Note: the PDK is modified. The flow below ran on IHP SG13G2 with a modified .lib file, in which the cells' delays, pin capacitances and power were randomly rescaled. The results are therefore not those of the original IHP SG13G2. The other PDK files (.lef, .gds, wire RC) are unchanged.

File: src/rtl/spi_tx_pkg.sv
// Shared types and default constants for the SPI word transmitter.
package spi_tx_pkg;

  localparam int unsigned DefDataWidth = 32;
  localparam int unsigned DefFifoDepth = 4;
  localparam int unsigned DefGapCycles = 2;
  localparam int unsigned WordCntWidth = 16;

  typedef enum logic [1:0] {
    StIdle,
    StShift,
    StGap
  } tx_state_e;

endpackage

File: src/rtl/sync_fifo.sv
// Single-clock FIFO with extra-MSB pointers; push while full is allowed when a pop
// happens on the same edge.
module sync_fifo #(
  parameter int unsigned Width = 32,
  parameter int unsigned Depth = 4
) (
  input  logic             clk_i,
  input  logic             rst_ni,
  input  logic             push_i,
  input  logic [Width-1:0] wdata_i,
  input  logic             pop_i,
  output logic [Width-1:0] rdata_o,
  output logic             full_o,
  output logic             empty_o
);

  localparam int unsigned PtrW = $clog2(Depth);

  logic [Width-1:0] mem_q [Depth];
  logic [PtrW:0]    wptr_q, rptr_q;
  logic             do_push, do_pop;

  assign empty_o = (wptr_q == rptr_q);
  assign full_o  = (wptr_q[PtrW] != rptr_q[PtrW]) &&
                   (wptr_q[PtrW-1:0] == rptr_q[PtrW-1:0]);
  assign rdata_o = mem_q[rptr_q[PtrW-1:0]];

  assign do_pop  = pop_i && !empty_o;
  assign do_push = push_i && (!full_o || do_pop);

  always_ff @(posedge clk_i or negedge rst_ni) begin
    if (!rst_ni) begin
      wptr_q <= '0;
      rptr_q <= '0;
    end else begin
      if (do_push) wptr_q <= wptr_q + 1'b1;
      if (do_pop)  rptr_q <= rptr_q + 1'b1;
    end
  end

  // Storage needs no reset: the pointers define which entries are valid.
  always_ff @(posedge clk_i) begin
    if (do_push) mem_q[wptr_q[PtrW-1:0]] <= wdata_i;
  end

endmodule

File: src/rtl/spi_inst_tx.sv
// Buffered SPI transmitter: serialises FIFO words MSB first, one frame per word,
// with a fixed select-high gap between frames.
module spi_inst_tx
  import spi_tx_pkg::*;
#(
  parameter int unsigned DATA_WIDTH = DefDataWidth,
  parameter int unsigned FIFO_DEPTH = DefFifoDepth,
  parameter int unsigned GAP_CYCLES = DefGapCycles
) (
  input  logic                    clk_i,
  input  logic                    rst_ni,
  input  logic [DATA_WIDTH-1:0]   data_i,
  input  logic                    valid_i,
  output logic                    ready_o,
  output logic                    spi_ss_o,
  output logic                    spi_mosi_o,
  output logic                    busy_o,
  output logic [WordCntWidth-1:0] words_sent_o
);

  localparam int unsigned BitCntW = (DATA_WIDTH > 1) ? $clog2(DATA_WIDTH) : 1;
  localparam int unsigned GapCntW = $clog2(GAP_CYCLES + 1);
  localparam logic [BitCntW-1:0] LastBit = BitCntW'(DATA_WIDTH - 1);
  localparam logic [GapCntW-1:0] LastGap = GapCntW'(GAP_CYCLES - 1);

  tx_state_e               state_q, state_d;
  logic [DATA_WIDTH-1:0]   shreg_q, shreg_d;
  logic [BitCntW-1:0]      bit_cnt_q, bit_cnt_d;
  logic [GapCntW-1:0]      gap_cnt_q, gap_cnt_d;
  logic                    ss_q, ss_d;
  logic                    mosi_q, mosi_d;
  logic [WordCntWidth-1:0] words_sent_q;
  logic                    word_done;
  logic                    last_bit, last_gap;

  logic [DATA_WIDTH-1:0]   fifo_rdata;
  logic                    fifo_full, fifo_empty, fifo_push, fifo_pop;

  assign ready_o   = !fifo_full;
  assign fifo_push = valid_i && ready_o;
  assign last_bit  = (bit_cnt_q == LastBit);
  assign last_gap  = (gap_cnt_q == LastGap);
  // Every entry into SHIFT consumes the FIFO head.
  assign fifo_pop  = (state_d == StShift) && (state_q != StShift);

  sync_fifo #(
    .Width (DATA_WIDTH),
    .Depth (FIFO_DEPTH)
  ) u_fifo (
    .clk_i   (clk_i),
    .rst_ni  (rst_ni),
    .push_i  (fifo_push),
    .wdata_i (data_i),
    .pop_i   (fifo_pop),
    .rdata_o (fifo_rdata),
    .full_o  (fifo_full),
    .empty_o (fifo_empty)
  );

  always_ff @(posedge clk_i or negedge rst_ni) begin
    if (!rst_ni) begin
      state_q <= StIdle;
    end else begin
      state_q <= state_d;
    end
  end

  always_comb begin
    state_d = state_q;
    unique case (state_q)
      StIdle:  if (!fifo_empty) state_d = StShift;
      StShift: if (last_bit) state_d = StGap;
      StGap:   if (last_gap) state_d = fifo_empty ? StIdle : StShift;
      default: state_d = StIdle;
    endcase
  end

  // Next values for the registered pins and datapath; the pins are pure flops.
  always_comb begin
    shreg_d   = shreg_q;
    bit_cnt_d = bit_cnt_q;
    gap_cnt_d = gap_cnt_q;
    ss_d      = 1'b1;
    mosi_d    = 1'b0;
    word_done = 1'b0;
    if (fifo_pop) begin
      shreg_d   = fifo_rdata << 1;
      bit_cnt_d = '0;
      ss_d      = 1'b0;
      mosi_d    = fifo_rdata[DATA_WIDTH-1];
    end else if ((state_q == StShift) && !last_bit) begin
      shreg_d   = shreg_q << 1;
      bit_cnt_d = bit_cnt_q + 1'b1;
      ss_d      = 1'b0;
      mosi_d    = shreg_q[DATA_WIDTH-1];
    end
    if ((state_q == StShift) && last_bit) begin
      gap_cnt_d = '0;
      word_done = 1'b1;
    end else if (state_q == StGap) begin
      gap_cnt_d = gap_cnt_q + 1'b1;
    end
  end

  always_ff @(posedge clk_i or negedge rst_ni) begin
    if (!rst_ni) begin
      shreg_q   <= '0;
      bit_cnt_q <= '0;
      gap_cnt_q <= '0;
      ss_q      <= 1'b1;
      mosi_q    <= 1'b0;
    end else begin
      shreg_q   <= shreg_d;
      bit_cnt_q <= bit_cnt_d;
      gap_cnt_q <= gap_cnt_d;
      ss_q      <= ss_d;
      mosi_q    <= mosi_d;
    end
  end

  always_ff @(posedge clk_i or negedge rst_ni) begin
    if (!rst_ni) begin
      words_sent_q <= '0;
    end else if (word_done) begin
      words_sent_q <= words_sent_q + 1'b1;
    end
  end

  assign spi_ss_o     = ss_q;
  assign spi_mosi_o   = mosi_q;
  assign busy_o       = (state_q != StIdle) || !fifo_empty;
  assign words_sent_o = words_sent_q;

endmodule

File: config.mk
export PLATFORM = ihp-sg13g2
export DESIGN_NAME = spi_inst_tx
export DESIGN_NICKNAME = d
export VERILOG_FILES = /design/src/rtl/spi_tx_pkg.sv /design/src/rtl/sync_fifo.sv /design/src/rtl/spi_inst_tx.sv
export SDC_FILE = /design/constraint.sdc
export NUM_CORES = 1
export LEC_CHECK = 0
export ABC_CLOCK_PERIOD_IN_PS = 1450
export BUFFER_PORTS_ARGS = -buffer_cell sg13g2_buf_4
export CAP_MARGIN = 0
export CELL_PAD_IN_SITES_DETAIL_PLACEMENT = 0
export CELL_PAD_IN_SITES_GLOBAL_PLACEMENT = 1
export CORE_ASPECT_RATIO = 1.4
export CORE_UTILIZATION = 47
export CTS_CLUSTER_DIAMETER = 150
export CTS_CLUSTER_SIZE = 8
export DETAILED_ROUTE_END_ITERATION = 16
export LIB_FILES = /design/modified/sg13g2_stdcell_typ_1p20V_25C.lib
export PLACE_DENSITY_LB_ADDON = 0.15
export SLEW_MARGIN = 10
export SYNTH_ARGS = -nofsm -noshare
export SYNTH_HDL_FRONTEND = slang
export SYNTH_SLANG_ARGS = --single-unit
File: constraint.sdc
create_clock -name clk_i -period 1.45 [get_ports clk_i]
set_input_delay 0.29 -clock clk_i [delete_from_list [all_inputs] [get_ports clk_i]]
set_output_delay 0.29 -clock clk_i [all_outputs]
set_load 0.03 [all_outputs]
File: ihp-sg13g2_excerpts/config.mk
# Some lines of ihp-sg13g2/config.mk
# The design's config.mk overrides what is set with ?=.
export DONT_USE_CELLS += \
sg13g2_lgcp_1 \
sg13g2_sighold \
sg13g2_slgcp_1 \
sg13g2_dfrbp_2
export CORE_MARGIN ?= 17.5
export PLACE_DENSITY ?= 0.65
export MIN_ROUTING_LAYER    ?= Metal2
export MAX_ROUTING_LAYER    ?= Metal5
File: ihp-sg13g2_excerpts/tech.lef
# Some lines of ihp-sg13g2/lef/sg13g2_tech.lef
LAYER Metal2
  TYPE ROUTING ;
  DIRECTION VERTICAL ;
  PITCH 0.48 ;
  WIDTH 0.20 ;
END Metal2
LAYER Metal3
  TYPE ROUTING ;
  DIRECTION HORIZONTAL ;
  PITCH 0.42 ;
  WIDTH 0.20 ;
END Metal3
LAYER Metal4
  TYPE ROUTING ;
  DIRECTION VERTICAL ;
  PITCH 0.48 ;
  WIDTH 0.20 ;
END Metal4
LAYER Metal5
  TYPE ROUTING ;
  DIRECTION HORIZONTAL ;
  PITCH 0.42 ;
  WIDTH 0.20 ;
END Metal5
# Some lines of ihp-sg13g2/lef/sg13g2_stdcell.lef
SITE CoreSite
  CLASS CORE ;
  SIZE 0.48 BY 3.78 ;
END CoreSite
File: ihp-sg13g2_excerpts/setRC.tcl
# Some lines of ihp-sg13g2/setRC.tcl
# Resistance in kohm and capacitance in pF, per um of wire. Final timing uses extracted values instead.
set_layer_rc -layer Metal2 -resistance 2.53519E-03 -capacitance 1.69121E-04
set_layer_rc -layer Metal3 -resistance 1.54329E-03 -capacitance 1.82832E-04
set_layer_rc -layer Metal4 -resistance 6.31424E-04 -capacitance 1.66454E-04
set_layer_rc -layer Metal5 -resistance 6.84051E-04 -capacitance 8.57431E-05
set_wire_rc -signal -resistance 2.07259E-03 -capacitance 1.73072E-04
set_wire_rc -clock -resistance 2.48603E-03 -capacitance 1.44812E-04
File: ihp-sg13g2_excerpts/modified/cells.lib
/* modified .lib: these are not the original PDK's values */
/* An excerpt, not the whole library; the values are the modified ones that the flow read. Cells:
   for some kinds of gate, the type with the most total area after synthesis of the first run. Some
   cells of the worst setup path after layout of the first run are included. Some of that path's
   arcs have their delay table, with only the index points near the path's slews and loads. Where
   several tables fit an arc's edges, the slowest sets its delay; tables that set no delay on this
   path are left out. Further tables are examples, with their first few index points only.
   Everything else is left out. */
/* /design/modified/sg13g2_stdcell_typ_1p20V_25C.lib (modified) */
library (sg13g2_stdcell_typ_1p20V_25C) {
  delay_model : table_lookup;
  capacitive_load_unit (1,pf);
  leakage_power_unit : "1pW";
  time_unit : "1ns";
  voltage_unit : "1V";
  input_threshold_pct_fall : 50;
  input_threshold_pct_rise : 50;
  nom_voltage : 1.2;
  output_threshold_pct_fall : 50;
  output_threshold_pct_rise : 50;
  slew_lower_threshold_pct_fall : 20;
  slew_lower_threshold_pct_rise : 20;
  slew_upper_threshold_pct_fall : 80;
  slew_upper_threshold_pct_rise : 80;
  power_lut_template (POWER_7x7ds1) {
    variable_1 : input_transition_time;
    variable_2 : total_output_net_capacitance;
  }
  lu_table_template (TIMING_DELAY_7x7ds1) {
    variable_1 : input_net_transition;
    variable_2 : total_output_net_capacitance;
  }
  power_lut_template (passive_POWER_7x1ds1) {
    variable_1 : input_transition_time;
  }
  cell (sg13g2_a221oi_1) {
    area : 14.5152;
    cell_leakage_power : 227.313;
    pin (Y) {
      direction : "output";
      function : "!((A1*A2)+(B1*B2)+C1)";
      timing () {
        related_pin : "A1";
        timing_sense : negative_unate;
        timing_type : combinational;
        cell_rise (TIMING_DELAY_7x7ds1) {
          index_1 ("0.0186, 0.0966, 0.174");
          index_2 ("0.001, 0.0234");
          values ( \
            "0.120673, 0.347305", \
            "0.152705, 0.381714", \
            "0.174936, 0.407651" \
          );
        }
      }
    }
    pin (A1) {
      direction : "input";
      capacitance : 0.00281822;
    }
    pin (A2) {
      direction : "input";
      capacitance : 0.00285235;
    }
    pin (B1) {
      direction : "input";
      capacitance : 0.0027783;
    }
    pin (B2) {
      direction : "input";
      capacitance : 0.00286956;
    }
    pin (C1) {
      direction : "input";
      capacitance : 0.0027131;
    }
  }
  cell (sg13g2_and4_1) {
    area : 14.5152;
    cell_leakage_power : 200.52;
    pin (X) {
      direction : "output";
      function : "(A*B*C*D)";
      timing () {
        related_pin : "A";
        timing_sense : positive_unate;
        timing_type : combinational;
        cell_rise (TIMING_DELAY_7x7ds1) {
          index_1 ("0.0186, 0.0966, 0.174");
          index_2 ("0.001, 0.0234");
          values ( \
            "0.125161, 0.216315", \
            "0.158246, 0.250154", \
            "0.185268, 0.278185" \
          );
        }
      }
    }
    pin (A) {
      direction : "input";
      capacitance : 0.00229868;
    }
    pin (B) {
      direction : "input";
      capacitance : 0.00242092;
    }
    pin (C) {
      direction : "input";
      capacitance : 0.00241645;
    }
    pin (D) {
      direction : "input";
      capacitance : 0.00242418;
    }
  }
  cell (sg13g2_buf_1) {
    area : 7.2576;
    pin (X) {
      direction : "output";
      function : "A";
      timing () {
        related_pin : "A";
        timing_sense : positive_unate;
        timing_type : combinational;
        cell_rise (TIMING_DELAY_7x7ds1) {
          index_1 ("0.0186, 0.0966, 0.174");
          index_2 ("0.001, 0.0234, 0.039");
          values ( \
            "0.0631201, 0.14645, 0.201792", \
            "0.105377, 0.18952, 0.244951", \
            "0.131811, 0.216889, 0.272216" \
          );
        }
      }
    }
    pin (A) {
      direction : "input";
      capacitance : 0.00183335;
    }
  }
  cell (sg13g2_buf_16) {
    area : 45.36;
    cell_leakage_power : 2202.77;
    pin (X) {
      direction : "output";
      function : "A";
      internal_power () {
        related_pin : "A";
        rise_power (POWER_7x7ds1) {
          index_1 ("0.0186, 0.0966, 0.174");
          index_2 ("0.001, 0.3744, 0.624");
          values ( \
            "0.0439485, 0.0489074, 0.0492379", \
            "0.0432574, 0.0466993, 0.0478416", \
            "0.0439614, 0.045945, 0.0462869" \
          );
        }
      }
    }
    pin (A) {
      direction : "input";
      capacitance : 0.0138104;
    }
  }
  cell (sg13g2_buf_8) {
    area : 23.5872;
    pin (X) {
      direction : "output";
      function : "A";
      timing () {
        related_pin : "A";
        timing_sense : positive_unate;
        timing_type : combinational;
        cell_fall (TIMING_DELAY_7x7ds1) {
          index_1 ("0.0186, 0.0966, 0.174");
          index_2 ("0.001, 0.1872, 0.312");
          values ( \
            "0.0800618, 0.163302, 0.208664", \
            "0.127251, 0.212028, 0.257466", \
            "0.15867, 0.246195, 0.291652" \
          );
        }
      }
    }
    pin (A) {
      direction : "input";
      capacitance : 0.00693828;
    }
  }
  cell (sg13g2_dfrbpq_1) {
    area : 48.9888;
    cell_leakage_power : 872.982;
    pin (Q) {
      direction : "output";
      function : "IQ";
    }
    pin (CLK) {
      direction : "input";
      capacitance : 0.00240962;
      internal_power () {
        rise_power (passive_POWER_7x1ds1) {
          index_1 ("0.0186, 0.0966");
          values ( \
            "0.00972118, 0.00938124" \
          );
        }
      }
    }
    pin (D) {
      direction : "input";
      capacitance : 0.00123507;
    }
    pin (RESET_B) {
      direction : "input";
      capacitance : 0.00442539;
    }
    ff (IQ,IQN) {
      clear : "RESET_B'";
      clocked_on : "CLK";
      next_state : "D";
    }
  }
  cell (sg13g2_dfrbpq_2) {
    area : 50.8032;
    pin (Q) {
      direction : "output";
      function : "IQ";
      timing () {
        related_pin : "CLK";
        timing_sense : non_unate;
        timing_type : rising_edge;
        cell_rise (TIMING_DELAY_7x7ds1) {
          index_1 ("0.0186, 0.0966, 0.174");
          index_2 ("0.001, 0.0468");
          values ( \
            "0.165804, 0.236853", \
            "0.202978, 0.274017", \
            "0.228408, 0.299431" \
          );
        }
      }
    }
    pin (CLK) {
      direction : "input";
      capacitance : 0.00241778;
    }
    pin (D) {
      direction : "input";
      capacitance : 0.00123825;
    }
    pin (RESET_B) {
      direction : "input";
      capacitance : 0.00446373;
    }
    ff (IQ,IQN) {
      clear : "RESET_B'";
      clocked_on : "CLK";
      next_state : "D";
    }
  }
  cell (sg13g2_inv_1) {
    area : 5.4432;
    cell_leakage_power : 88.8345;
    pin (Y) {
      direction : "output";
      function : "!(A)";
      timing () {
        related_pin : "A";
        timing_sense : negative_unate;
        timing_type : combinational;
        cell_rise (TIMING_DELAY_7x7ds1) {
          index_1 ("0.0186, 0.0966, 0.174");
          index_2 ("0.001, 0.0234");
          values ( \
            "0.037839, 0.15621", \
            "0.0732935, 0.234377", \
            "0.0910051, 0.296295" \
          );
        }
      }
    }
    pin (A) {
      direction : "input";
      capacitance : 0.0028101;
    }
  }
  cell (sg13g2_mux2_1) {
    area : 18.144;
    cell_leakage_power : 256.193;
    pin (X) {
      direction : "output";
      function : "(!S*A0)+(S*A1)";
      timing () {
        related_pin : "A0";
        timing_sense : positive_unate;
        timing_type : combinational;
        cell_rise (TIMING_DELAY_7x7ds1) {
          index_1 ("0.0186, 0.0966");
          index_2 ("0.001, 0.0234");
          values ( \
            "0.0987584, 0.187037", \
            "0.143152, 0.231846" \
          );
        }
      }
      internal_power () {
        related_pin : "S";
        rise_power (POWER_7x7ds1) {
          index_1 ("0.0186, 0.0966");
          index_2 ("0.001, 0.0234, 0.039");
          values ( \
            "0.00444762, 0.00463411, 0.00464759", \
            "0.00440286, 0.0045799, 0.00460851" \
          );
        }
      }
    }
    pin (A0) {
      direction : "input";
      capacitance : 0.00219663;
    }
    pin (A1) {
      direction : "input";
      capacitance : 0.00227884;
    }
    pin (S) {
      direction : "input";
      capacitance : 0.00398974;
    }
  }
  cell (sg13g2_nand2_1) {
    area : 7.2576;
    cell_leakage_power : 149.492;
    pin (Y) {
      direction : "output";
      function : "!(A*B)";
    }
    pin (A) {
      direction : "input";
      capacitance : 0.00285707;
    }
    pin (B) {
      direction : "input";
      capacitance : 0.00294834;
    }
  }
  cell (sg13g2_nand3_1) {
    area : 9.072;
    pin (Y) {
      direction : "output";
      function : "!(A*B*C)";
      timing () {
        related_pin : "B";
        timing_sense : negative_unate;
        timing_type : combinational;
        cell_fall (TIMING_DELAY_7x7ds1) {
          index_1 ("0.0186, 0.0966");
          index_2 ("0.001, 0.0234");
          values ( \
            "0.0623783, 0.220712", \
            "0.0927821, 0.260986" \
          );
        }
      }
    }
    pin (A) {
      direction : "input";
      capacitance : 0.00285097;
    }
    pin (B) {
      direction : "input";
      capacitance : 0.0029794;
    }
    pin (C) {
      direction : "input";
      capacitance : 0.00294938;
    }
  }
  cell (sg13g2_nor4_2) {
    area : 21.7728;
    cell_leakage_power : 279.349;
    pin (Y) {
      direction : "output";
      function : "!(A+B+C+D)";
      timing () {
        related_pin : "A";
        timing_sense : negative_unate;
        timing_type : combinational;
        cell_rise (TIMING_DELAY_7x7ds1) {
          index_1 ("0.0186, 0.0966");
          index_2 ("0.001, 0.0468");
          values ( \
            "0.121212, 0.420864", \
            "0.148959, 0.449211" \
          );
        }
      }
    }
    pin (A) {
      direction : "input";
      capacitance : 0.00403122;
    }
    pin (B) {
      direction : "input";
      capacitance : 0.00400201;
    }
    pin (C) {
      direction : "input";
      capacitance : 0.00397044;
    }
    pin (D) {
      direction : "input";
      capacitance : 0.00387378;
    }
  }
  cell (sg13g2_o21ai_1) {
    area : 9.072;
    cell_leakage_power : 192.493;
    pin (Y) {
      direction : "output";
      function : "!((A1+A2)*B1)";
      timing () {
        related_pin : "A1";
        timing_sense : negative_unate;
        timing_type : combinational;
        cell_rise (TIMING_DELAY_7x7ds1) {
          index_1 ("0.0186, 0.0966, 0.174");
          index_2 ("0.001, 0.0234");
          values ( \
            "0.100262, 0.33544", \
            "0.143022, 0.384048", \
            "0.170826, 0.425647" \
          );
        }
      }
    }
    pin (A1) {
      direction : "input";
      capacitance : 0.00249495;
    }
    pin (A2) {
      direction : "input";
      capacitance : 0.00247204;
    }
    pin (B1) {
      direction : "input";
      capacitance : 0.00237513;
    }
  }
  cell (sg13g2_or3_1) {
    area : 12.7008;
    cell_leakage_power : 128.019;
    pin (X) {
      direction : "output";
      function : "(A+B+C)";
      timing () {
        related_pin : "C";
        timing_sense : positive_unate;
        timing_type : combinational;
        cell_fall (TIMING_DELAY_7x7ds1) {
          index_1 ("0.0186, 0.0966");
          index_2 ("0.001, 0.0234, 0.039");
          values ( \
            "0.126157, 0.209843, 0.25286", \
            "0.158262, 0.242677, 0.285355" \
          );
        }
      }
    }
    pin (A) {
      direction : "input";
      capacitance : 0.00176408;
    }
    pin (B) {
      direction : "input";
      capacitance : 0.00171879;
    }
    pin (C) {
      direction : "input";
      capacitance : 0.00163409;
    }
  }
  cell (sg13g2_tiehi) {
    area : 7.2576;
    cell_leakage_power : 61.5501;
    pin (L_HI) {
      direction : "output";
      function : "1";
    }
  }
  cell (sg13g2_xnor2_1) {
    area : 14.5152;
    cell_leakage_power : 243.459;
    pin (Y) {
      direction : "output";
      function : "!(A^B)";
      timing () {
        related_pin : "A";
        timing_sense : positive_unate;
        timing_type : combinational;
        when : "B";
        cell_rise (TIMING_DELAY_7x7ds1) {
          index_1 ("0.0186, 0.0966");
          index_2 ("0.001, 0.0234");
          values ( \
            "0.13564, 0.26208", \
            "0.193273, 0.321544" \
          );
        }
      }
    }
    pin (A) {
      direction : "input";
      capacitance : 0.00584666;
    }
    pin (B) {
      direction : "input";
      capacitance : 0.00529184;
    }
  }
}
The following results are with the modified .lib, not the original.
## Use of the excerpt's cells after synthesis of the first run

Instances and area:

| cell type | number | area (µm²) |
|---|---|---|
| dfrbpq_1 | 192 | 9405.8 |
| mux2_1 | 178 | 3229.6 |
| buf_16 | 13 | 589.7 |
| xnor2_1 | 20 | 290.3 |
| buf_8 | 11 | 259.5 |
| nand2_1 | 19 | 137.9 |
| nand3_1 | 15 | 136.1 |
| a221oi_1 | 6 | 87.1 |
| nor4_2 | 4 | 87.1 |
| buf_1 | 11 | 79.8 |
| inv_1 | 13 | 70.8 |
| o21ai_1 | 6 | 54.4 |
| and4_1 | 3 | 43.5 |
| or3_1 | 2 | 25.4 |
| tiehi | 1 | 7.3 |
| types not in the excerpt (16) | 96 | 1899.7 |
| total | 590 | 16404.0 |

## Slew, load and delay along the final worst setup path of the first run

Extracted parasitics: loads include the wires, and delays are computed at the effective capacitance, not at the whole load.

- Path kind: reg2out
- Launch clock arrival: 0.4529 ns

Arc by arc:

| cell type | arc | edges | wire delay to the input (ns) | input transition (ns) | fanout | output load (pF) | arc delay (ns) |
|---|---|---|---|---|---|---|---|
| dfrbpq_2 | CLK to Q | rise to rise | 0.0000 | 0.0342 | 2 | 0.0144 | 0.1939 |
| xnor2_1 | A to Y | rise to rise | 0.0002 | 0.0420 | 2 | 0.0076 | 0.1902 |
| buf_1 | A to X | rise to rise | 0.0000 | 0.1695 | 1 | 0.0044 | 0.1433 |
| nand3_1 | B to Y | rise to fall | 0.0000 | 0.0424 | 2 | 0.0125 | 0.1542 |
| buf_8 | A to X | fall to fall | 0.0002 | 0.1676 | 2 | 0.0182 | 0.1641 |
| or3_1 | C to X | fall to fall | 0.0004 | 0.0359 | 1 | 0.0083 | 0.1605 |
| buf_8 | A to X | fall to fall | 0.0001 | 0.0548 | 1 | 0.0336 | 0.1164 |

- Data arrival time: 1.5772 ns
- Required time: 1.1600 ns
- Slack: -0.4172 ns

The following results are with the modified .lib, not the original.
==> impl_metrics.py, run 1 <==
metrics = {
    "outcome": {
        "status": "finished, violations left",
        "violations": "fanout limit, setup timing",
    },
    "global_route": {
        "overflow": 0,
        "grtUsagemetal3_pct": 11.0,
        "grt_pass1_vias": 5909,
        "grt_use_metal2_pct": 18.1,
        "top_usage_layer": "Metal2",
        "antenna_found_initial": 0,
        "use_metal4_pct": 0.0266,
        "grt_pass1_wl_mm": 40.3,
        "grt_max_degree": 17,
        "grt.total_usage_pct": 7.12,
    },
    "timing": {
        "drv_fanout": 1,
        "finalHoldViolations": 0,
        "slew_violations": 0,
        "fin_crit_sh_pct": 129,
        "fin_tns_setup_ps": -18760,
        "setup-violations-final": 168,
        "fin_ws_ps": -417,
        "fin_skew_ps": 5.29,
        "relSlewSlack_pct": 86.8,
        "fmax_mhz": 536,
        "rsz0062_at_grt": "yes",
        "worst_pin_slew_ps": 331,
        "period_minus_slack_ps": 1870,
    },
    "finish": {
        "nets": 919,
        "syn2layout_area_growth_pct": 23.7,
        "layout_common_cells": "186 x dfrbpq_1, 178 x mux2_1, 128 x tiehi, 64 x buf_8, 54 x buf_4",
        "final_common_cell": "dfrbpq_1",
        "antenna_cells": 0,
        "final_cells": 882,
        "drive_above_1_share_pct": 21.3,
    },
    "critical_path": {
        "ff2ff_setup_slack_ps": -220,
        "reg2reg_from": "u_fifo.rptr_q[2]",
        "cp-end-kind": "output pin",
        "critPathMaxFanout": 2,
        "cp.required_ps": 1160,
        "cp-start-kind": "flip-flop",
        "startpoint": "u_fifo.rptr_q[1]",
        "worstSetupPathType": "reg2out",
        "worstPathArrival_ps": 1580,
    },
    "pwr": {
        "clkPwrFrac_pct": 18.8,
        "power_switching_mw": 4.30,
        "power_density_nw_per_um2": 885,
        "vdd_drop_max_uv": 8770,
        "switching_share_pct": 24.0,
        "seqPwrFrac_pct": 55.6,
        "power_leakage_nw": 1250,
        "p_comb_share_pct": 25.6,
        "p_int_mw": 13.6,
    },
    "routing": {
        "drc": 0,
        "drt-wirelength-per-cell_um": 29.0,
        "detail_route.wirelength_mm": 25.6,
        "ant_nets": 0,
        "drt_iter0_drc": 190,
        "vias_per_cell": 5.84,
        "dr.pass1.iters": 4,
        "num_vias": 5152,
    },
    "synth": {
        "synthFlopType": "dfrbpq_1",
        "syn_area_um2": 16400,
        "yosys_warnings": 1,
        "ys_seq_elements": 192,
        "ys_types": 31,
        "synth_area_per_cell_um2": 27.8,
        "synth_cells": 590,
        "seq_area_frac_synth_pct": 57.3,
    },
    "cts": {
        "path_clk_slew_ps": 30,
        "cts_tree": "done",
        "cts_root_buf": "buf_8",
        "clock_latency_ps": 450,
        "cts_buffer_depth": 3,
        "cts_made_buffers": 49,
        "cts_htree_levels": 5,
        "clkSinkCount": 192,
    },
    "placed_design": {
        "port_buffers": 54,
        "routabilityCongestion": 0.466,
        "dp_cells": 817,
        "dpl.hpwl_mm": 18.7,
    },
    "floorplan": {
        "dieArea_um2": 49400,
        "fp.dieW_um": 193,
        "taps": 0,
        "io_pins": 55,
        "die_h_um": 256,
        "rows": 58,
        "coreArea_um2": 34500,
        "start_util_pct": 47.5,
    },
    "worst_hold_path": {
        "holdCritPathClass": "in2async",
    },
    "job": {
        "drv_cap": 0,
    },
}
[state kept, by name, summed over array words and instances, names as in the netlist]
| signal | cells |
|---|---|
| bit_cnt_q | 5 |
| gap_cnt_q | 2 |
| shreg_q | 31 |
| spi_mosi_o | 1 |
| spi_ss_o | 1 |
| state_q | 2 |
| u_fifo.mem_q | 128 |
| u_fifo.rptr_q | 3 |
| u_fifo.wptr_q | 3 |
| words_sent_o | 16 |
[timing repair]
action                                  4_1_cts  5_1_grt
pin swaps                                     8       10
setup buffers                                10       11
hold buffers                                  0        0
gates resized for setup                      61       58
endpoints found under the setup margin      162      180
[cell type report]
| class | count | area [um^2] |
|---|---|---|
| fillers | 1668 | 14200 |
| flip-flops and latches | 192 | 9420 |
| multi-input cells | 334 | 5870 |
| repair buffers | 166 | 2500 |
| clock buffers | 49 | 1500 |
| tie cells | 128 | 929 |
| inverters | 13 | 70.8 |
[metrics by stage]
stage          setup slack (ps)  util, %  cell area [um^2]  hold WS, ps  power (mW)
2_1_floorplan              34.7        -             17300          294        12.9
3_3_place_gp               -115     51.6             17800          317        13.8
3_5_place_dp               -131     51.6             17800          325        13.9
4_1_cts                    -436     57.0             19700         46.2        17.6
5_1_grt                    -553     58.8             20300         27.5        18.9
6_report                   -417     58.8             20300         62.3        18.0
[worst max-delay path: stages (launching register included)]
cell      delay (ps)
dfrbpq_2         190
xnor2_1          190
buf_1            140
nand3_1          150
buf_8            160
or3_1            160
buf_8            120
[path summary, 6_finish.rpt]
check                                       to  cells past startpoint
setup / recovery                        busy_o                      6
hold / removal                 words_sent_o[0]                      1
setup reg to reg              u_fifo.wptr_q[2]                      9
hold reg to reg               words_sent_o[15]                      1
max in group asynchronous      words_sent_o[3]                      3
min in group clk_i         u_fifo.mem_q[3][29]                      2
[cells in the mapped netlist, types with 3 or more instances]
master / n / area share (%)
nor4_2: 4 / 0.53
inv_1: 13 / 0.43
nand2_1: 19 / 0.84
buf_8: 11 / 1.6
mux2_1: 178 / 20
a221oi_1: 6 / 0.53
xor2_1: 8 / 0.71
mux4_1: 32 / 7.4
nand4_1: 10 / 0.66
buf_16: 13 / 3.6
and4_1: 3 / 0.27
nor2_1: 4 / 0.18
nand3b_1: 7 / 0.54
nor3_1: 4 / 0.22
nand3_1: 15 / 0.83
buf_1: 11 / 0.49
a21oi_1: 6 / 0.33
dfrbpq_1: 192 / 57
o21ai_1: 6 / 0.33
xnor2_1: 20 / 1.8
buf_2: 13 / 0.72
[power by group through the flow]
| stage | clock [mW] | combinational, mW | sequential [mW] |
|---|---|---|---|
| 3_5_place_dp | 0 | 3.87 | 10.1 |
| 3_3_place_gp | 0 | 3.80 | 9.97 |
| 2_1_floorplan | 0 | 3.20 | 9.74 |
| 6_report | 3.37 | 4.60 | 9.98 |
| 4_1_cts | 3.44 | 4.20 | 10.0 |
| 5_1_grt | 3.65 | 5.10 | 10.2 |
[cells by family (layout without fill, tap and decap cells)]
family | Yosys count | count (layout) | synth area share, %
DFF | 192 | 192 | 57.3
AOI/OAI and AO/OA | 19 | 19 | 1.27
other | 1 | 128 | 0.0442
and+or+nand+nor | 77 | 77 | 4.76
muxes | 210 | 210 | 27.1
buffers and inverters | 63 | 228 | 6.99
xor gates and xnor gates | 28 | 28 | 2.48
[per-layer routing]
layer / up-vias / routed length (um)
Metal3: 36 / 10500
Metal5: - / 2
Metal4: 2 / 141
Metal1: 2794 / -
Metal2: 2320 / 14900
Power figures use the tool's default switching activity.
==> run 2, diff against run 1 <==
==> constraint.sdc (replaced) <==
create_clock -name clk_i -period 1.45 [get_ports clk_i]
set_input_delay 0.0725 -clock clk_i [delete_from_list [all_inputs] [get_ports clk_i]]
set_output_delay 0.0725 -clock clk_i [all_outputs]
set_load 0.03 [all_outputs]
The following results are with the modified .lib, not the original.
==> run 2 against run 1 <==
Net effect: the run still ends with fanout limit, setup timing unresolved; maximum frequency rose by 7.8%; count of clock-buffer cells in the layout did not move; flip-flop and latch count did not move; sequential share of layout area is 1.6 points lower; combinational power is 2% higher; die area unchanged; critical path depth increased by 1; critical path type unchanged; largest cell class unchanged.
==> impl_metrics.py, run 2 (synthesized netlist as in run 1, its figures left out) <==
metrics = {
    "outcome": {
        "status": "finished, violations left",
        "violations": "fanout limit, setup timing",
    },
    "pwr": {
        "power_density_nw_per_um2": 860,
        "switching_share_pct": 24.0,
        "power_switching_mw": 4.33,
        "finalPower_mw": 18.1,
        "p_int_mw": 13.7,
        "vdd_drop_max_uv": 24300,
        "p_comb_share_pct": 26.0,
        "seqPwrFrac_pct": 55.3,
        "power_leakage_nw": 1230,
        "clkPwrFrac_pct": 18.7,
    },
    "cts": {
        "cts_tree": "done",
        "path_clk_slew_ps": 40,
        "cts_made_buffers": 49,
        "cts_buffer_depth": 3,
        "cts_htree_levels": 5,
        "cts_root_buf": "buf_8",
        "clkSinkCount": 192,
        "clock_latency_ps": 460,
    },
    "critical_path": {
        "worstPathArrival_ps": 1660,
        "cp.required_ps": 1380,
        "cp-start-kind": "flip-flop",
        "worstSetupPathType": "reg2out",
        "critPathMaxFanout": 6,
        "cp-end-kind": "output pin",
    },
    "placed_design": {
        "routabilityCongestion": 0.466,
        "dp_cells": 819,
        "port_buffers": 54,
        "dpl.hpwl_mm": 18.8,
    },
    "global_route": {
        "grt_pass1_vias": 5941,
        "grt_pass1_wl_mm": 40.8,
        "antenna_found_initial": 0,
        "overflow": 0,
        "grt.total_usage_pct": 7.15,
        "grt_max_degree": 17,
    },
    "finish": {
        "drive_above_1_share_pct": 20.7,
        "largest_reg_flops": 128,
        "antenna_cells": 0,
        "post-route-util_pct": 60.8,
        "final_cells": 928,
        "syn2layout_area_growth_pct": 28.0,
        "nets": 965,
        "n_fill_cell": 1645,
        "layout_common_cells": "188 x dfrbpq_1, 178 x mux2_1, 128 x tiehi, 72 x buf_8, 57 x buf_4",
        "final_common_cell": "dfrbpq_1",
    },
    "job": {
        "drv_cap": 0,
    },
    "routing": {
        "detail_route.wirelength_mm": 26.0,
        "drt_iter0_drc": 150,
        "drt-wirelength-per-cell_um": 28.1,
        "ant_nets": 0,
        "drc": 0,
        "vias_per_cell": 5.71,
        "num_vias": 5302,
        "dr.pass1.iters": 4,
    },
    "worst_hold_path": {
        "holdCritPathClass": "in2async",
    },
    "floorplan": {
        "dieArea_um2": 49400,
        "rows": 58,
        "coreArea_um2": 34500,
        "die_h_um": 256,
        "fp.dieW_um": 193,
        "taps": 0,
        "io_pins": 55,
        "start_util_pct": 47.5,
    },
    "timing": {
        "fmax_mhz": 577,
        "slew_violations": 0,
        "worst_pin_slew_ps": 341,
        "fin_crit_sh_pct": 119,
        "fin_tns_setup_ps": -7010,
        "fin_skew_ps": 5.35,
        "relSlewSlack_pct": 86.4,
        "fin_ws_ps": -282,
        "drv_fanout": 1,
        "setup-violations-final": 135,
        "rsz0062_at_grt": "yes",
        "finalHoldViolations": 0,
        "period_minus_slack_ps": 1730,
    },
}
-- run 2: changes by cell type in the layout (fill, tap and decap cells not counted), moves of 2 or more --
cell / before / now
dfrbpq_2: 6 / 4
buf_2: 29 / 26
buf_8: 64 / 72
buf_16: 25 / 23
dlygate4sd3_1: 0 / 34
buf_4: 54 / 57
dfrbpq_1: 186 / 188
buf_1: 43 / 49
-- run 2: metal layers --
metal / up-vias / track usage (%) / wire [um] / part of all wire (%)
Metal1: 2873 / - / - / -
Metal2: 2405 / 18.3 / 15200 / 58
Metal5: - / 0 / 0 / 0
Metal3: 24 / 11.0 / 10700 / 41
Metal4: 0 / 0 / 144 / 0.55
-- run 2: final timing paths --
| path | slack [ps] | endpoint | cells after the start | start |
|---|---|---|---|---|
| max in group asynchronous | 590 | words_sent_o[2] | 4 | rst_ni |
| max | -280 | busy_o | 7 | u_fifo.rptr_q[0] |
| max reg2reg | -110 | u_fifo.mem_q[3][14] | 8 | u_fifo.rptr_q[2] |
| min reg2reg | 340 | words_sent_o[13] | 1 | words_sent_o[13] |
| min in group clk_i | 340 | words_sent_o[13] | 1 | words_sent_o[13] |
| min | 320 | state_q[1] | 2 | rst_ni |
-- run 2: timing repair --
| item | 4_1_cts | 5_1_grt |
|---|---|---|
| resized for setup | 74 | 57 |
| setup buffers | 18 | 14 |
| setup endpoints to repair | 149 | 179 |
| hold buffers | 34 | 0 |
| pin swaps | 9 | 11 |
| endpoints found under the hold margin | 131 | 0 |
-- run 2: power by group through the flow --
stage          logic [mW]  clock network [mW]  registers (mW)
3_5_place_dp         3.91                   0            10.1
2_1_floorplan        3.20                   0            9.74
6_report             4.69                3.38            9.98
5_1_grt              5.20                3.64            10.2
4_1_cts              4.35                3.44            10.0
3_3_place_gp         3.82                   0            9.97
-- run 2: metrics by stage --
step / hold WS, ps / area, um^2 / worst slack [ps]
floorplan: 169 / 17300 / 44.9
global placement: 310 / 17800 / -120
detailed placement: 312 / 17800 / -141
CTS: 303 / 20400 / -306
global route: 298 / 21000 / -441
finish: 318 / 21000 / -282
-- run 2: area by class of cell --
type / instances / area (um^2) / area share, %
Inverter: 13 / 70.8 / 0.337
Sequential cell: 192 / 9410 / 44.8
Multi-Input combinational cell: 334 / 5870 / 27.9
Timing Repair Buffer: 212 / 3210 / 15.3
Tie cell: 128 / 929 / 4.42
Clock buffer: 49 / 1500 / 7.16
-- run 2: critical path, cell delays in order (launching register included) --
cell      delay [ps]
dfrbpq_2         190
xnor2_1          180
buf_1            140
nand3_1          120
buf_2            160
buf_8            110
or3_1            190
buf_8            120
